**src/rtl/bid_requester_if.sv**
```systemverilog
// Request/arbiter bundle for bid_requester: client request handshake, arbiter bid/grant,
// and the transfer/status outputs. master = requester side, slave = client/arbiter side.
interface bid_requester_if;
    logic       req_valid;
    logic       req_ready;
    logic [3:0] req_len;
    logic [3:0] req_prio;
    logic       grant;
    logic [3:0] bid;
    logic [9:0] balance;
    logic       xfer_beat;
    logic       xfer_last;
    logic       starve;

    modport master (
        input  req_valid, req_len, req_prio, grant,
        output req_ready, bid, balance, xfer_beat, xfer_last, starve
    );

    modport slave (
        output req_valid, req_len, req_prio, grant,
        input  req_ready, bid, balance, xfer_beat, xfer_last, starve
    );
endinterface

```
**src/rtl/bid_requester.sv**
```systemverilog
// Credit-based bidding bus master: bids latched priority against a refilled balance.
// Optional macro BID_AGING_EN raises the effective priority during long bid waits.
module bid_requester #(
    parameter int BAL_INIT      = 750,
    parameter int BAL_MAX       = 900,
    parameter int REFILL_AMT    = 750,
    parameter int REFILL_PERIOD = 400,
    parameter int STARVE_LIM    = 60
) (
    input  logic            clk,
    input  logic            rst,
    bid_requester_if.master bus
);
    // state | meaning
    // IDLE  | ready for a request, counters cleared
    // BID   | presenting bid, waiting for a winning grant
    // XFER  | moving beats while grant is held
    // DONE  | one-cycle completion gap, bid forced to 0
    typedef enum logic [1:0] {IDLE, BID, XFER, DONE} state_t;

    localparam int              RC_W       = (REFILL_PERIOD > 1) ? $clog2(REFILL_PERIOD) : 1;
    localparam logic [RC_W-1:0] RC_LAST    = RC_W'(REFILL_PERIOD - 1);
    localparam logic [10:0]     BAL_INIT_W = 11'(BAL_INIT);
    localparam logic [11:0]     BAL_MAX_W  = 12'(BAL_MAX);
    localparam logic [11:0]     REFILL_W   = 12'(REFILL_AMT);
    localparam logic [6:0]      STARVE_V   = (STARVE_LIM > 64) ? 7'd64 : 7'(STARVE_LIM);

    state_t          state_q, state_d;
    logic [3:0]      len_q, prio_q, beat_q, win_q;
    logic [5:0]      wait_q;
    logic [RC_W-1:0] rc_q;
    logic [10:0]     bal_q, bal_m1, bal_ref, bal_d;
    logic [11:0]     bal_sum;
    logic [3:0]      prio_in, prio_eff, bid_calc;
    logic            refill_wrap, deduct;
    logic            ready_c, beat_c, last_c;
    logic [3:0]      bid_c;

    assign prio_in     = (bus.req_prio == 4'd0) ? 4'd1 : bus.req_prio;
    assign refill_wrap = (rc_q == RC_LAST);
    assign bal_m1      = bal_q - 11'd1;

    always_comb begin
        bid_calc = 4'd0;
        if (bal_q <= 11'd1)
            bid_calc = 4'd0;
        else if ({7'd0, prio_eff} <= bal_m1)
            bid_calc = prio_eff;
        else
            bid_calc = bal_m1[3:0];
    end

    assign deduct = (state_q == BID) && bus.grant && (bid_calc != 4'd0);

    // Refill lands before the deduction on a shared edge; both clamp instead of wrapping.
    always_comb begin
        bal_sum = {1'b0, bal_q} + REFILL_W;
        bal_ref = bal_q;
        if (refill_wrap)
            bal_ref = (bal_sum > BAL_MAX_W) ? BAL_MAX_W[10:0] : bal_sum[10:0];
        bal_d = bal_ref;
        if (deduct)
            bal_d = (bal_ref >= {7'd0, bid_calc}) ? (bal_ref - {7'd0, bid_calc}) : 11'd0;
    end

    always_ff @(posedge clk or negedge rst) begin
        if (!rst) state_q <= IDLE;
        else      state_q <= state_d;
    end

    always_comb begin
        state_d = state_q;
        ready_c = 1'b0;
        bid_c   = 4'd0;
        beat_c  = 1'b0;
        last_c  = 1'b0;
        case (state_q)
            IDLE: begin
                ready_c = 1'b1;
                if (bus.req_valid) state_d = BID;
            end
            BID: begin
                bid_c = bid_calc;
                if (deduct) state_d = XFER;
            end
            XFER: begin
                bid_c = win_q;
                if (bus.grant) begin
                    beat_c = 1'b1;
                    last_c = (beat_q == len_q);
                    if (last_c) state_d = DONE;
                end else begin
                    state_d = BID;
                end
            end
            DONE:    state_d = IDLE;
            default: state_d = IDLE;
        endcase
    end

    always_ff @(posedge clk or negedge rst) begin
        if (!rst) begin
            len_q  <= 4'd0;
            prio_q <= 4'd0;
            beat_q <= 4'd0;
            win_q  <= 4'd0;
            wait_q <= 6'd0;
            rc_q   <= '0;
            bal_q  <= BAL_INIT_W;
        end else begin
            rc_q  <= refill_wrap ? '0 : rc_q + RC_W'(1);
            bal_q <= bal_d;
            case (state_q)
                IDLE: begin
                    beat_q <= 4'd0;
                    wait_q <= 6'd0;
                    if (bus.req_valid) begin
                        len_q  <= bus.req_len;
                        prio_q <= prio_in;
                    end
                end
                BID: begin
                    if (deduct) begin
                        wait_q <= 6'd0;
                        win_q  <= bid_calc;
                    end else if (wait_q != 6'd63) begin
                        wait_q <= wait_q + 6'd1;
                    end
                end
                XFER: begin
                    // beat count survives a lost grant so the next win resumes mid-request
                    if (bus.grant && !last_c) beat_q <= beat_q + 4'd1;
                end
                default: ;
            endcase
        end
    end

`ifdef BID_AGING_EN
    logic [3:0] age_cnt_q, age_prio_q;

    always_ff @(posedge clk or negedge rst) begin
        if (!rst) begin
            age_cnt_q  <= 4'd0;
            age_prio_q <= 4'd0;
        end else begin
            case (state_q)
                IDLE: begin
                    age_cnt_q <= 4'd0;
                    if (bus.req_valid) age_prio_q <= prio_in;
                end
                BID: begin
                    if (deduct) begin
                        age_cnt_q  <= 4'd0;
                        age_prio_q <= prio_q;
                    end else begin
                        age_cnt_q <= age_cnt_q + 4'd1;
                        if (age_cnt_q == 4'd15 && age_prio_q != 4'd15)
                            age_prio_q <= age_prio_q + 4'd1;
                    end
                end
                default: ;
            endcase
        end
    end

    assign prio_eff = age_prio_q;
`else
    assign prio_eff = prio_q;
`endif

    assign bus.req_ready = ready_c;
    assign bus.bid       = bid_c;
    assign bus.balance   = bal_q[9:0];
    assign bus.xfer_beat = beat_c;
    assign bus.xfer_last = last_c;
    assign bus.starve    = ({1'b0, wait_q} >= STARVE_V);
endmodule

```
**src/flat_wrapper.sv**
```systemverilog
// flat-port wrapper written by rule: the top's interface ports become plain ports
module bid_requester_flat 
#(
    parameter int BAL_INIT      = 750,
    parameter int BAL_MAX       = 900,
    parameter int REFILL_AMT    = 750,
    parameter int REFILL_PERIOD = 400,
    parameter int STARVE_LIM    = 60
)
  (clk, rst, bus_req_valid, bus_req_len, bus_req_prio, bus_grant, bus_req_ready, bus_bid, bus_balance, bus_xfer_beat, bus_xfer_last, bus_starve);
  bid_requester_if bus_i ();
  input  logic clk;
  input  logic rst;
  input wire logic [$bits(bus_i.req_valid)-1:0] bus_req_valid;
  input wire logic [$bits(bus_i.req_len)-1:0] bus_req_len;
  input wire logic [$bits(bus_i.req_prio)-1:0] bus_req_prio;
  input wire logic [$bits(bus_i.grant)-1:0] bus_grant;
  output wire logic [$bits(bus_i.req_ready)-1:0] bus_req_ready;
  output wire logic [$bits(bus_i.bid)-1:0] bus_bid;
  output wire logic [$bits(bus_i.balance)-1:0] bus_balance;
  output wire logic [$bits(bus_i.xfer_beat)-1:0] bus_xfer_beat;
  output wire logic [$bits(bus_i.xfer_last)-1:0] bus_xfer_last;
  output wire logic [$bits(bus_i.starve)-1:0] bus_starve;
  assign bus_i.req_valid = bus_req_valid;
  assign bus_i.req_len = bus_req_len;
  assign bus_i.req_prio = bus_req_prio;
  assign bus_i.grant = bus_grant;
  assign bus_req_ready = bus_i.req_ready;
  assign bus_bid = bus_i.bid;
  assign bus_balance = bus_i.balance;
  assign bus_xfer_beat = bus_i.xfer_beat;
  assign bus_xfer_last = bus_i.xfer_last;
  assign bus_starve = bus_i.starve;
  bid_requester #(.BAL_INIT(BAL_INIT), .BAL_MAX(BAL_MAX), .REFILL_AMT(REFILL_AMT), .REFILL_PERIOD(REFILL_PERIOD), .STARVE_LIM(STARVE_LIM)) u_core (.clk(clk), .rst(rst), .bus(bus_i));
endmodule
```
**config.mk**
```make
export PLATFORM = asap7
export DESIGN_NAME = bid_requester_flat
export DESIGN_NICKNAME = d
export VERILOG_FILES = /design/src/rtl/bid_requester_if.sv /design/src/rtl/bid_requester.sv /design/src/flat_wrapper.sv
export SDC_FILE = /design/constraint.sdc
export NUM_CORES = 1
export LEC_CHECK = 0
export BUFFER_PORTS_ARGS = -buffer_cell BUFx2_ASAP7_75t_R
export CAP_MARGIN = 40
export CORE_MARGIN = 2
export CORE_UTILIZATION = 55
export CORNER = WC
export CTS_BUF_LIST = BUFx8_ASAP7_75t_R
export DETAILED_ROUTE_END_ITERATION = 7
export PLACE_DENSITY = 0.76
export SLEW_MARGIN = 15
export SYNTH_ARGS = -nofsm -noshare
export SYNTH_HDL_FRONTEND = slang
export SYNTH_SLANG_ARGS = --single-unit
```
**constraint.sdc**
```tcl
# times in ps, capacitances in fF
create_clock -name clk -period 1401 [get_ports clk]
set_clock_uncertainty 10 [all_clocks]
set_input_delay 280.2 -clock clk [delete_from_list [all_inputs] [get_ports clk]]
set_output_delay 280.2 -clock clk [all_outputs]
set_load 0.5 [all_outputs]
```
==> flow_summary_export.csv, run 1 <==
group,metric,value,unit
detailed_routing,ant_nets,0,
worst_hold_path,hold_path_class,"reg2reg",
sta,max_slew.worst_pin.slew,208,ps
clock_network,clockBufferDepth,2,
sta,rsz0062_at_grt,"false",
synth,synth-async-reset-ratio,100,%
synth,avgSynthCellArea,0.140,um2
global_routing,grtUsageTotal,5.78,%
die,fp.dieW,12.9,um
detailed_routing,wl_per_cell,1.75,um
place,io_buffers,29,
clock_network,cts_tree,"done",
detailed_routing,drtIter0Drc,82,
synth,ys_seq_elements,44,
run_status,status,"finished clean",
setup_path,critical_path_class,"reg2out",
global_routing,grt_max_degree,31,
sta,fin_crit,879,ps
detailed_routing,drt_first_pass_iters,2,
die,pin_count,30,
sta,period_share,62.7,%
setup_path,worstPathRequired,1111,ps
die,dieArea,168,um2
clock_network,clock-sinks,44,
sta,whs,78.5,ps
clock_network,postCtsSetupBuffers,0,
flow_run,cap_violations,0,
place,hpwl,586,um
final_layout,fill_cells,412,
synth,yosysSeqAreaShare,37.9,%
setup_path,cp-end-kind,"output pin",
synth,syn-cell-area,44.0,um2
final_layout,area_growth,10.7,%
detailed_routing,wl_m4,66,um
sta,max_freq,1140,MHz
clock_network,cts_resized,0,
detailed_routing,routed_wl,761,um
pwr,power_density,3090,nW/um2
final_layout,utilization,63.6,%
detailed_routing,via_per_inst,6.61,
setup_path,worstPathArrival,589,ps
clock_network,cts_buffers,5,
synth,synth_cell_type_count,46,
sta,fin_setup_tns,0,ps
synth,synth_cells,314,
global_routing,first_global_vias,2746,
die,placementRows,32,
place,place_congestion,0.549,
final_layout,num_antenna_cells,0,
pwr,peakVddDrop,0.000769,V
detailed_routing,wl_m3,398,um
clock_network,h-tree-depth,2,
final_layout,nets,384,
final_layout,final_layout_size_suffix_gt1_share,32.3,%
synth,yosysWarningCount,1,
setup_path,cp-start-kind,"register",
synth,synth_top_flop_cell,"DFFASRHQNx1",
sta,maxSlewViolCount,0,
sta,slew_headroom,35.0,%
die,start_util,57.5,%
clock_network,clock_latency,71,ps
detailed_routing,drc_errors,0,
die,core_area,76.5,um2
setup_path,critPathMaxFanout,12,
global_routing,overflow,0,
detailed_routing,wl_m2,279,um
clock_network,postCtsHoldBufs,0,
final_layout,instances_no_fill,435,
clock_network,root_buffer,"BUFx8",
sta,setup_viol,0,
die,dieHeight,12.9,um
place,dp.cells,427,
sta,hold_viol,0,
detailed_routing,vias,2874,
final_layout,final_cell_mix,"DFFASRHQNx1, TIEHIx1, INVx1",
global_routing,grt_pass1_wl,1290,um
clock_network,clk_pin_slew,27,ps
place,dpl-instance-area,47.5,um2
pwr,p_leak,469,nW
final_layout,final_area,48.7,um2
[layout make-up]
class                           count  area (um2)  share of cell area (%)
Clock inverter                      3       0.277                   0.569
Timing Repair Buffer               30        2.19                    4.49
Tie cell                           44        1.92                    3.95
Inverter                           32        1.41                    2.91
Clock buffer                        5       0.875                    1.80
Tap cell                           64        1.87                    3.83
Multi-Input combinational cell    213        23.5                    48.2
Sequential cell                    44        16.7                    34.3
[through the flow]
stage               worst slack, ps  power (mW)
detailed placement              599       0.130
floorplan                       693       0.125
finish                          522       0.151
global route                    497       0.157
CTS                             522       0.151
global placement                612       0.129
[final timing paths]
check / start / endpoint / slack [ps] / depth (start not counted)
max in group asynchronous: rst / u_core.bal_q[1] / 952 / 2
min reg2reg: u_core.wait_q[5] / u_core.wait_q[5] / 78 / 1
max reg2reg: u_core.bal_q[1] / u_core.bal_q[8] / 645 / 13
min in group asynchronous: rst / u_core.rc_q[2] / 208 / 1
max: u_core.bal_q[1] / bus_bid[2] / 522 / 7
min: u_core.wait_q[5] / u_core.wait_q[5] / 78 / 1
[sequential cells by signal, indices dropped and copies added (netlist names)]
name / count
u_core.bal_q: 11
u_core.prio_eff: 4
u_core.state_q: 2
u_core.beat_q: 4
u_core.rc_q: 9
u_core.win_q: 4
u_core.wait_q: 6
u_core.len_q: 4
[Yosys cell counts, types with 2 or more instances]
cell         number  area (um2)
AND4x2            3       0.350
BUFx2            16        1.17
OR4x1             3       0.306
AND5x1            2       0.233
OA211x2           6       0.700
XOR2x2            9        1.44
AOI22x1           3       0.437
INVx1            31        1.36
NOR2x1           19        1.66
OR3x1            14        1.22
OR2x4             2       0.233
NAND2x1          13        1.14
OA21x2           11        1.12
AND2x2           21        1.84
AO21x1           24        2.10
AO221x1           2       0.292
AO32x1            2       0.233
OAI21x1          12        1.40
DFFASRHQNx1      44        16.7
AND4x1            3       0.306
NAND3x1           3       0.481
AO22x1            4       0.525
AO21x2            2       0.204
AOI21x1           3       0.350
OR2x2             4       0.350
AND3x1           18        1.57
FAx1              2       0.408
BUFx4f            2       0.233
AOI211x1          2       0.350
BUFx6f            5       0.729
XNOR2x2          14        2.25
[critical path, cell delays in order, from the launching register on]
cell         delay [ps]
DFFASRHQNx1         148
AND3x2               73
XNOR2x2              43
AOI211x1             47
OA211x2              78
AO21x1               52
AO22x1               47
BUFx2                31
[per-layer routing]
layer | share of wire (%) | global-route usage (%) | vias to the layer above
M3 | 52 | 12.5 | 113
M5 | 2.1 | 1.19 | 0
M7 | 0 | 0 | -
M6 | 0 | 0 | 0
M4 | 8.7 | 2.26 | 26
M2 | 37 | 12.0 | 1616
M1 | - | - | 1119
[cell families (layout without fill, tap and decap cells)]
family,after synthesis,in the layout,share of synthesized area (%)
AO/OA/AOI/OAI,77,77,20.1
adder cells (fa/ha/maj),3,3,1.23
AND/OR/NAND/NOR,109,109,23.2
buffers and inverters,56,70,8.65
XOR/XNOR,24,24,8.78
flip-flops,44,44,37.9
other,1,44,0.0994
[report_power, final]
part	switching (mW)	leakage [nW]	internal, mW
clock network	0.0108	21.1	0.0105
logic	0.0372	347	0.0411
registers	0.0136	101	0.0369
(Power assumes the default switching activity.)
==> inputs of run 2 (changes only) <==
--- a/config.mk
+++ b/config.mk
@@ -5,6 +5,7 @@
 export SDC_FILE = /design/constraint.sdc
 export NUM_CORES = 1
 export LEC_CHECK = 0
+export ABC_AREA = 1
 export BUFFER_PORTS_ARGS = -buffer_cell BUFx2_ASAP7_75t_R
 export CAP_MARGIN = 40
 export CORE_MARGIN = 2
==> constraint.sdc (replaced) <==
# times in ps, capacitances in fF
create_clock -name clk -period 890 [get_ports clk]
set_clock_uncertainty 10 [all_clocks]
set_input_delay 178 -clock clk [delete_from_list [all_inputs] [get_ports clk]]
set_output_delay 178 -clock clk [all_outputs]
set_load 0.5 [all_outputs]
==> flow_summary_export.csv, run 2 <==
group,metric,value,unit
detailed_routing,ant_nets,0,
die,start_util,57.3,%
synth,avgSynthCellArea,0.135,um2
global_routing,grt_pass1_wl,1350,um
clock_network,postCtsHoldBufs,0,
setup_path,cp-end-kind,"register",
synth,yosysSeqAreaShare,33.7,%
sta,period_share,89.3,%
clock_network,cts_resized,0,
pwr,power_density,5400,nW/um2
detailed_routing,drt_first_pass_iters,2,
sta,maxSlewViolCount,0,
final_layout,num_antenna_cells,0,
worst_hold_path,min_path_cells,0,
clock_network,clk_pin_slew,26,ps
die,dieArea,182,um2
global_routing,overflow,0,
sta,rsz0062_at_grt,"false",
synth,synth-async-reset-ratio,100,%
place,hpwl,668,um
synth,ys_seq_elements,44,
setup_path,cp-start-kind,"register",
sta,max_freq,1260,MHz
final_layout,reg.largest.list,"u_core.bal_q x11, u_core.rc_q x9, u_core.wait_q x6",
detailed_routing,drtIter0Drc,56,
synth,synth_top_flop_cell,"DFFASRHQNx1",
place,dpl-instance-area,53.7,um2
pwr,seqPwrFrac,28.1,%
place,io_buffers,29,
detailed_routing,drc_errors,0,
flow_run,cap_violations,0,
sta,slew_headroom,32.5,%
detailed_routing,routed_wl,813,um
final_layout,area_growth,11.0,%
final_layout,largest_reg_flops,11,
synth,synthTopCellsByArea,"DFFASRHQNx1, NOR2x1, AO21x1",
synth,synth_cell_type_count,43,
synth,yosys.area.top_type,"DFFASRHQNx1",
setup_path,worstPathArrival,826,ps
clock_network,clock-sinks,44,
pwr,p_comb_share,60.8,%
synth,synthTopCellsByCount,"INVx1, DFFASRHQNx1, NOR2x1",
final_layout,regMostFlops,"u_core.bal_q",
sta,fin_crit,795,ps
global_routing,grtUsageTotal,5.51,%
final_layout,nets,445,
clock_network,root_buffer,"BUFx8",
clock_network,cts_buffers,5,
clock_network,cts_tree,"done",
synth,yosysTopAreaCellShare,33.7,%
global_routing,grt_max_degree,24,
synth,yosysWarningCount,1,
setup_path,critPathMaxFanout,9,
worst_hold_path,hold_path_class,"reg2reg",
run_status,status,"finished clean",
synth,synth_cells,367,
final_layout,fill_cells,464,
clock_network,h-tree-depth,2,
detailed_routing,wl_per_cell,1.63,um
setup_path,r2r-start,"u_core.bal_q[2]",
sta,hold_viol,0,
synth,yosysMostFrequentCell,"INVx1",
final_layout,final_layout_size_suffix_gt1_share,26.4,%
sta,setup_viol,0,
detailed_routing,via_per_inst,6.21,
die,fp.dieW,13.5,um
worst_hold_path,worstHoldStart,"u_core.rc_q[0]",
synth,syn-cell-area,49.4,um2
setup_path,worstPathRequired,921,ps
die,dieHeight,13.5,um
detailed_routing,vias,3107,
pwr,p_leak,510,nW
sta,fin_setup_tns,0,ps
pwr,p_switching,140,uW
pwr,intPower,156,uW
die,core_area,86.3,um2
clock_network,postCtsSetupBuffers,0,
pwr,clkPwrFrac,11.1,%
clock_network,clock_latency,69,ps
pwr,peakVddDrop,0.00169,V
setup_path,r2r_slack,95,ps
final_layout,final_area,54.9,um2
final_layout,multiInputGateArea,27.8,um2
worst_hold_path,whs_endpoint,"u_core.rc_q[0]",
final_layout,regArea,16.7,um2
setup_path,critical_path_class,"reg2reg",
die,placementRows,34,
place,place_congestion,0.561,
die,pin_count,30,
final_layout,layout_commonest_cell,"INVx1",
setup_path,ff2ff_path_depth,16,
sta,max_slew.worst_pin.slew,216,ps
global_routing,first_global_vias,2969,
clock_network,clockBufferDepth,2,
setup_path,reg2reg_to,"u_core.bal_q[8]",
final_layout,final_cell_mix,"INVx1, DFFASRHQNx1, TIEHIx1",
pwr,p_sw_share,47.1,%
## run 2: routing by layer
metal  up-vias  track usage (%)  routed length, um
M1        1232                -                  -
M2        1741             12.3                316
M3         108             11.7                419
M4          26             1.35                 51
M5           0             1.27                 26
M6           0                0                  0
M7           -                0                  0
## run 2: how the worst max path moves through the flow
stage / startpoint / endpoint / slack, ps / cells past startpoint
after detailed placement: u_core.bal_q[2] / u_core.bal_q[8] / 93 / 16
after floorplan: u_core.bal_q[1] / u_core.bal_q[8] / 190 / 16
after global routing: u_core.bal_q[2] / u_core.bal_q[8] / 70 / 16
final: u_core.bal_q[2] / u_core.bal_q[8] / 95 / 16
after CTS: u_core.bal_q[2] / u_core.bal_q[8] / 93 / 16
after global placement: u_core.bal_q[1] / u_core.bal_q[8] / 108 / 15
## run 2: area by class of cell
cell class | count | share of cell area [%]
well taps | 68 | 3.61
clock inverters | 3 | 0.505
inverters | 61 | 5.29
clock buffers | 5 | 1.59
repair buffers | 33 | 4.41
flip-flops and latches | 44 | 30.4
multi-input cells | 242 | 50.7
tie cells | 44 | 3.51
## run 2: kinds of logic (layout without fill, tap and decap cells)
group	after synthesis	after routing	synth area share (%)
and+or+nand+nor	129	129	27.9
other	1	44	0.0885
adders and majority gates	3	3	1.09
AOI/OAI and AO/OA	86	86	19.3
xor gates and xnor gates	24	24	7.93
buffers and inverters	80	102	9.94
DFF	44	44	33.7
## run 2: power groups by stage
stage	Combinational (mW)	Sequential (mW)	Clock [mW]
floorplan	0.176	0.0736	0
global placement	0.179	0.0842	0
detailed placement	0.181	0.0843	0
CTS	0.182	0.0834	0.0334
global route	0.191	0.0848	0.0349
finish	0.180	0.0833	0.0330
## run 2: per-stage QoR
step                power (mW)  hold slack [ps]  cells  setup slack (ps)  util (%)
CTS                      0.298             79.6    500              92.5      63.6
finish                   0.297             79.5    500              94.9      63.6
global route             0.310             81.9    500              69.7      63.6
floorplan                0.250             75.0    410               190         -
global placement         0.263             77.3    492               108      62.3
detailed placement       0.265             79.8    492              93.4      62.3
## run 2: worst max-delay path, stage by stage, from the launching register on
cell and delay (ps):
DFFASRHQNx1 168, NAND3x2 76, NOR2x2 40, NAND2x2 26, INVx1 32, NOR3x2 33
NAND3x1 20, AOI21x1 32, INVx1 19, AO21x1 40, FAx1 47, INVx1 32
FAx1 55, MAJx2 58, NAND2x1 21, NOR2x1 23, XOR2x1 33
==> inputs of run 3 (changes only) <==
--- a/config.mk
+++ b/config.mk
@@ -6,7 +6,7 @@
 export NUM_CORES = 1
 export LEC_CHECK = 0
 export ABC_AREA = 1
-export BUFFER_PORTS_ARGS = -buffer_cell BUFx2_ASAP7_75t_R
+export BUFFER_PORTS_ARGS = -buffer_cell BUFx3_ASAP7_75t_R
 export CAP_MARGIN = 40
 export CORE_MARGIN = 2
 export CORE_UTILIZATION = 55
@@ -14,7 +14,6 @@
 export CTS_BUF_LIST = BUFx8_ASAP7_75t_R
 export DETAILED_ROUTE_END_ITERATION = 7
 export PLACE_DENSITY = 0.76
-export SLEW_MARGIN = 15
 export SYNTH_ARGS = -nofsm -noshare
 export SYNTH_HDL_FRONTEND = slang
 export SYNTH_SLANG_ARGS = --single-unit
==> flow_summary_export.csv, run 3 (synthesis gave the netlist of run 2 again) <==
group,metric,value,unit
die,start_util,57.3,%
die,dieHeight,13.5,um
setup_path,ff2ff_path_depth,15,
clock_network,cts_buffers,5,
final_layout,regMostFlops,"u_core.bal_q",
detailed_routing,drt_first_pass_iters,2,
detailed_routing,routed_wl,810,um
setup_path,reg2reg_to,"u_core.bal_q[8]",
flow_run,cap_violations,0,
pwr,power,297,uW
final_layout,num_antenna_cells,0,
final_layout,regArea,16.7,um2
clock_network,clk_pin_slew,24,ps
clock_network,postCtsHoldBufs,0,
run_status,status,"finished clean",
detailed_routing,wl_per_cell,1.63,um
pwr,clkPwrFrac,10.1,%
die,pin_count,30,
clock_network,clock-sinks,44,
final_layout,area_growth,11.3,%
setup_path,worstPathArrival,828,ps
clock_network,cts_tree,"done",
clock_network,clock_latency,69,ps
die,dieArea,182,um2
worst_hold_path,worstHoldStart,"u_core.rc_q[0]",
setup_path,critical_path_class,"reg2reg",
final_layout,nets,444,
sta,layout_setup_ws,92.9,ps
pwr,seqPwrFrac,28.0,%
sta,setup_viol,0,
global_routing,first_global_vias,2899,
worst_hold_path,hold_path_class,"reg2reg",
final_layout,final_cell_mix,"INVx1, DFFASRHQNx1, TIEHIx1",
sta,rsz0062_at_grt,"false",
setup_path,r2r-start,"u_core.bal_q[1]",
clock_network,h-tree-depth,2,
setup_path,crit_chain,"NAND2x2, OAI21x1, XOR2x2, AOI21x1, AOI21x1, INVx2, NOR2x1, AO21x1, FAx1, INVx1, FAx1, MAJx2, NAND2x1, NOR2x1, XOR2x1",
place,dp_slack,93.0,ps
final_layout,multiInputGateArea,27.8,um2
place,hpwl,655,um
pwr,p_comb_share,61.9,%
pwr,p_switching,138,uW
detailed_routing,drtIter0Drc,55,
setup_path,cp-start-kind,"register",
die,placementRows,34,
global_routing,grt_max_degree,45,
final_layout,layout_commonest_cell,"INVx1",
pwr,power_density,5400,nW/um2
clock_network,postCtsSetupBuffers,0,
setup_path,worstPathRequired,921,ps
worst_hold_path,whs_endpoint,"u_core.rc_q[0]",
sta,max_slew.worst_pin.slew,221,ps
setup_path,cp-end-kind,"register",
setup_path,critPathBufInv,2,
die,fp.dieW,13.5,um
global_routing,overflow,0,
detailed_routing,vias,3134,
final_layout,final_layout_size_suffix_gt1_share,25.8,%
global_routing,grt_pass1_wl,1360,um
sta,fin_crit,797,ps
setup_path,critPathMaxFanout,9,
detailed_routing,ant_nets,0,
detailed_routing,via_per_inst,6.29,
setup_path,r2r_slack,93,ps
clock_network,root_buffer,"BUFx8",
sta,hold_viol,0,
final_layout,fill_cells,489,
pwr,peakVddDrop,0.00176,V
setup_path,slowest_stage,"DFFASRHQNx1",
pwr,p_sw_share,46.5,%
detailed_routing,drc_errors,0,
setup_path,max_stage_delay,168,ps
clock_network,clockBufferDepth,2,
setup_path,cp_top_family,"flip-flops",
final_layout,utilization,63.8,%
place,place_congestion,0.555,
place,io_buffers,29,
clock_network,cts_resized,0,
pwr,p_leak,523,nW
sta,maxSlewViolCount,0,
worst_hold_path,min_path_cells,0,
final_layout,largest_reg_flops,11,
pwr,intPower,158,uW
sta,max_freq,1250,MHz
sta,fin_setup_tns,0,ps
final_layout,reg.largest.list,"u_core.bal_q x11, u_core.rc_q x9, u_core.wait_q x6",
global_routing,grtUsageTotal,5.60,%
die,core_area,86.3,um2
sta,slew_headroom,31.1,%
sta,period_share,89.6,%
==> run 3: worst max-delay path by stage <==
stage	start	endpoint	depth (start not counted)
floorplan	u_core.bal_q[1]	u_core.bal_q[8]	16
global placement	u_core.bal_q[1]	u_core.bal_q[8]	15
detailed placement	u_core.bal_q[1]	u_core.bal_q[8]	15
CTS	u_core.bal_q[1]	u_core.bal_q[8]	15
global route	u_core.bal_q[1]	u_core.bal_q[8]	15
finish	u_core.bal_q[1]	u_core.bal_q[8]	15
==> run 3: through the flow <==
step,cell area [um2],cells,hold WS [ps]
5_1_grt,55.0,498,81.2
3_3_place_gp,54.1,491,77.2
6_report,55.0,498,78.8
3_5_place_dp,54.1,491,80.3
4_1_cts,55.0,498,80.1
2_1_floorplan,51.3,410,75.0
==> run 3: power groups by stage <==
| stage | Sequential (mW) | Clock [mW] | Combinational, mW |
|---|---|---|---|
| 2_1_floorplan | 0.0736 | 0 | 0.176 |
| 3_3_place_gp | 0.0839 | 0 | 0.182 |
| 3_5_place_dp | 0.0842 | 0 | 0.184 |
| 4_1_cts | 0.0833 | 0.0303 | 0.185 |
| 5_1_grt | 0.0848 | 0.0317 | 0.195 |
| 6_report | 0.0832 | 0.0300 | 0.184 |
==> run 3: final cells by class <==
type | instances | area share, %
tap | 68 | 3.60
clock buffer | 5 | 1.59
sequential | 44 | 30.3
timing repair buffer | 32 | 5.03
multi-input combinational | 242 | 50.5
clock inverter | 2 | 0.185
inverter | 61 | 5.27
tie | 44 | 3.50
==> run 3: layer usage <==
layer	up-vias	track usage, %	wire (um)
M1	1227	-	-
M7	-	0	0
M6	0	0	0
M4	28	1.40	48
M3	123	11.4	415
M5	0	1.54	25
M2	1756	12.9	320
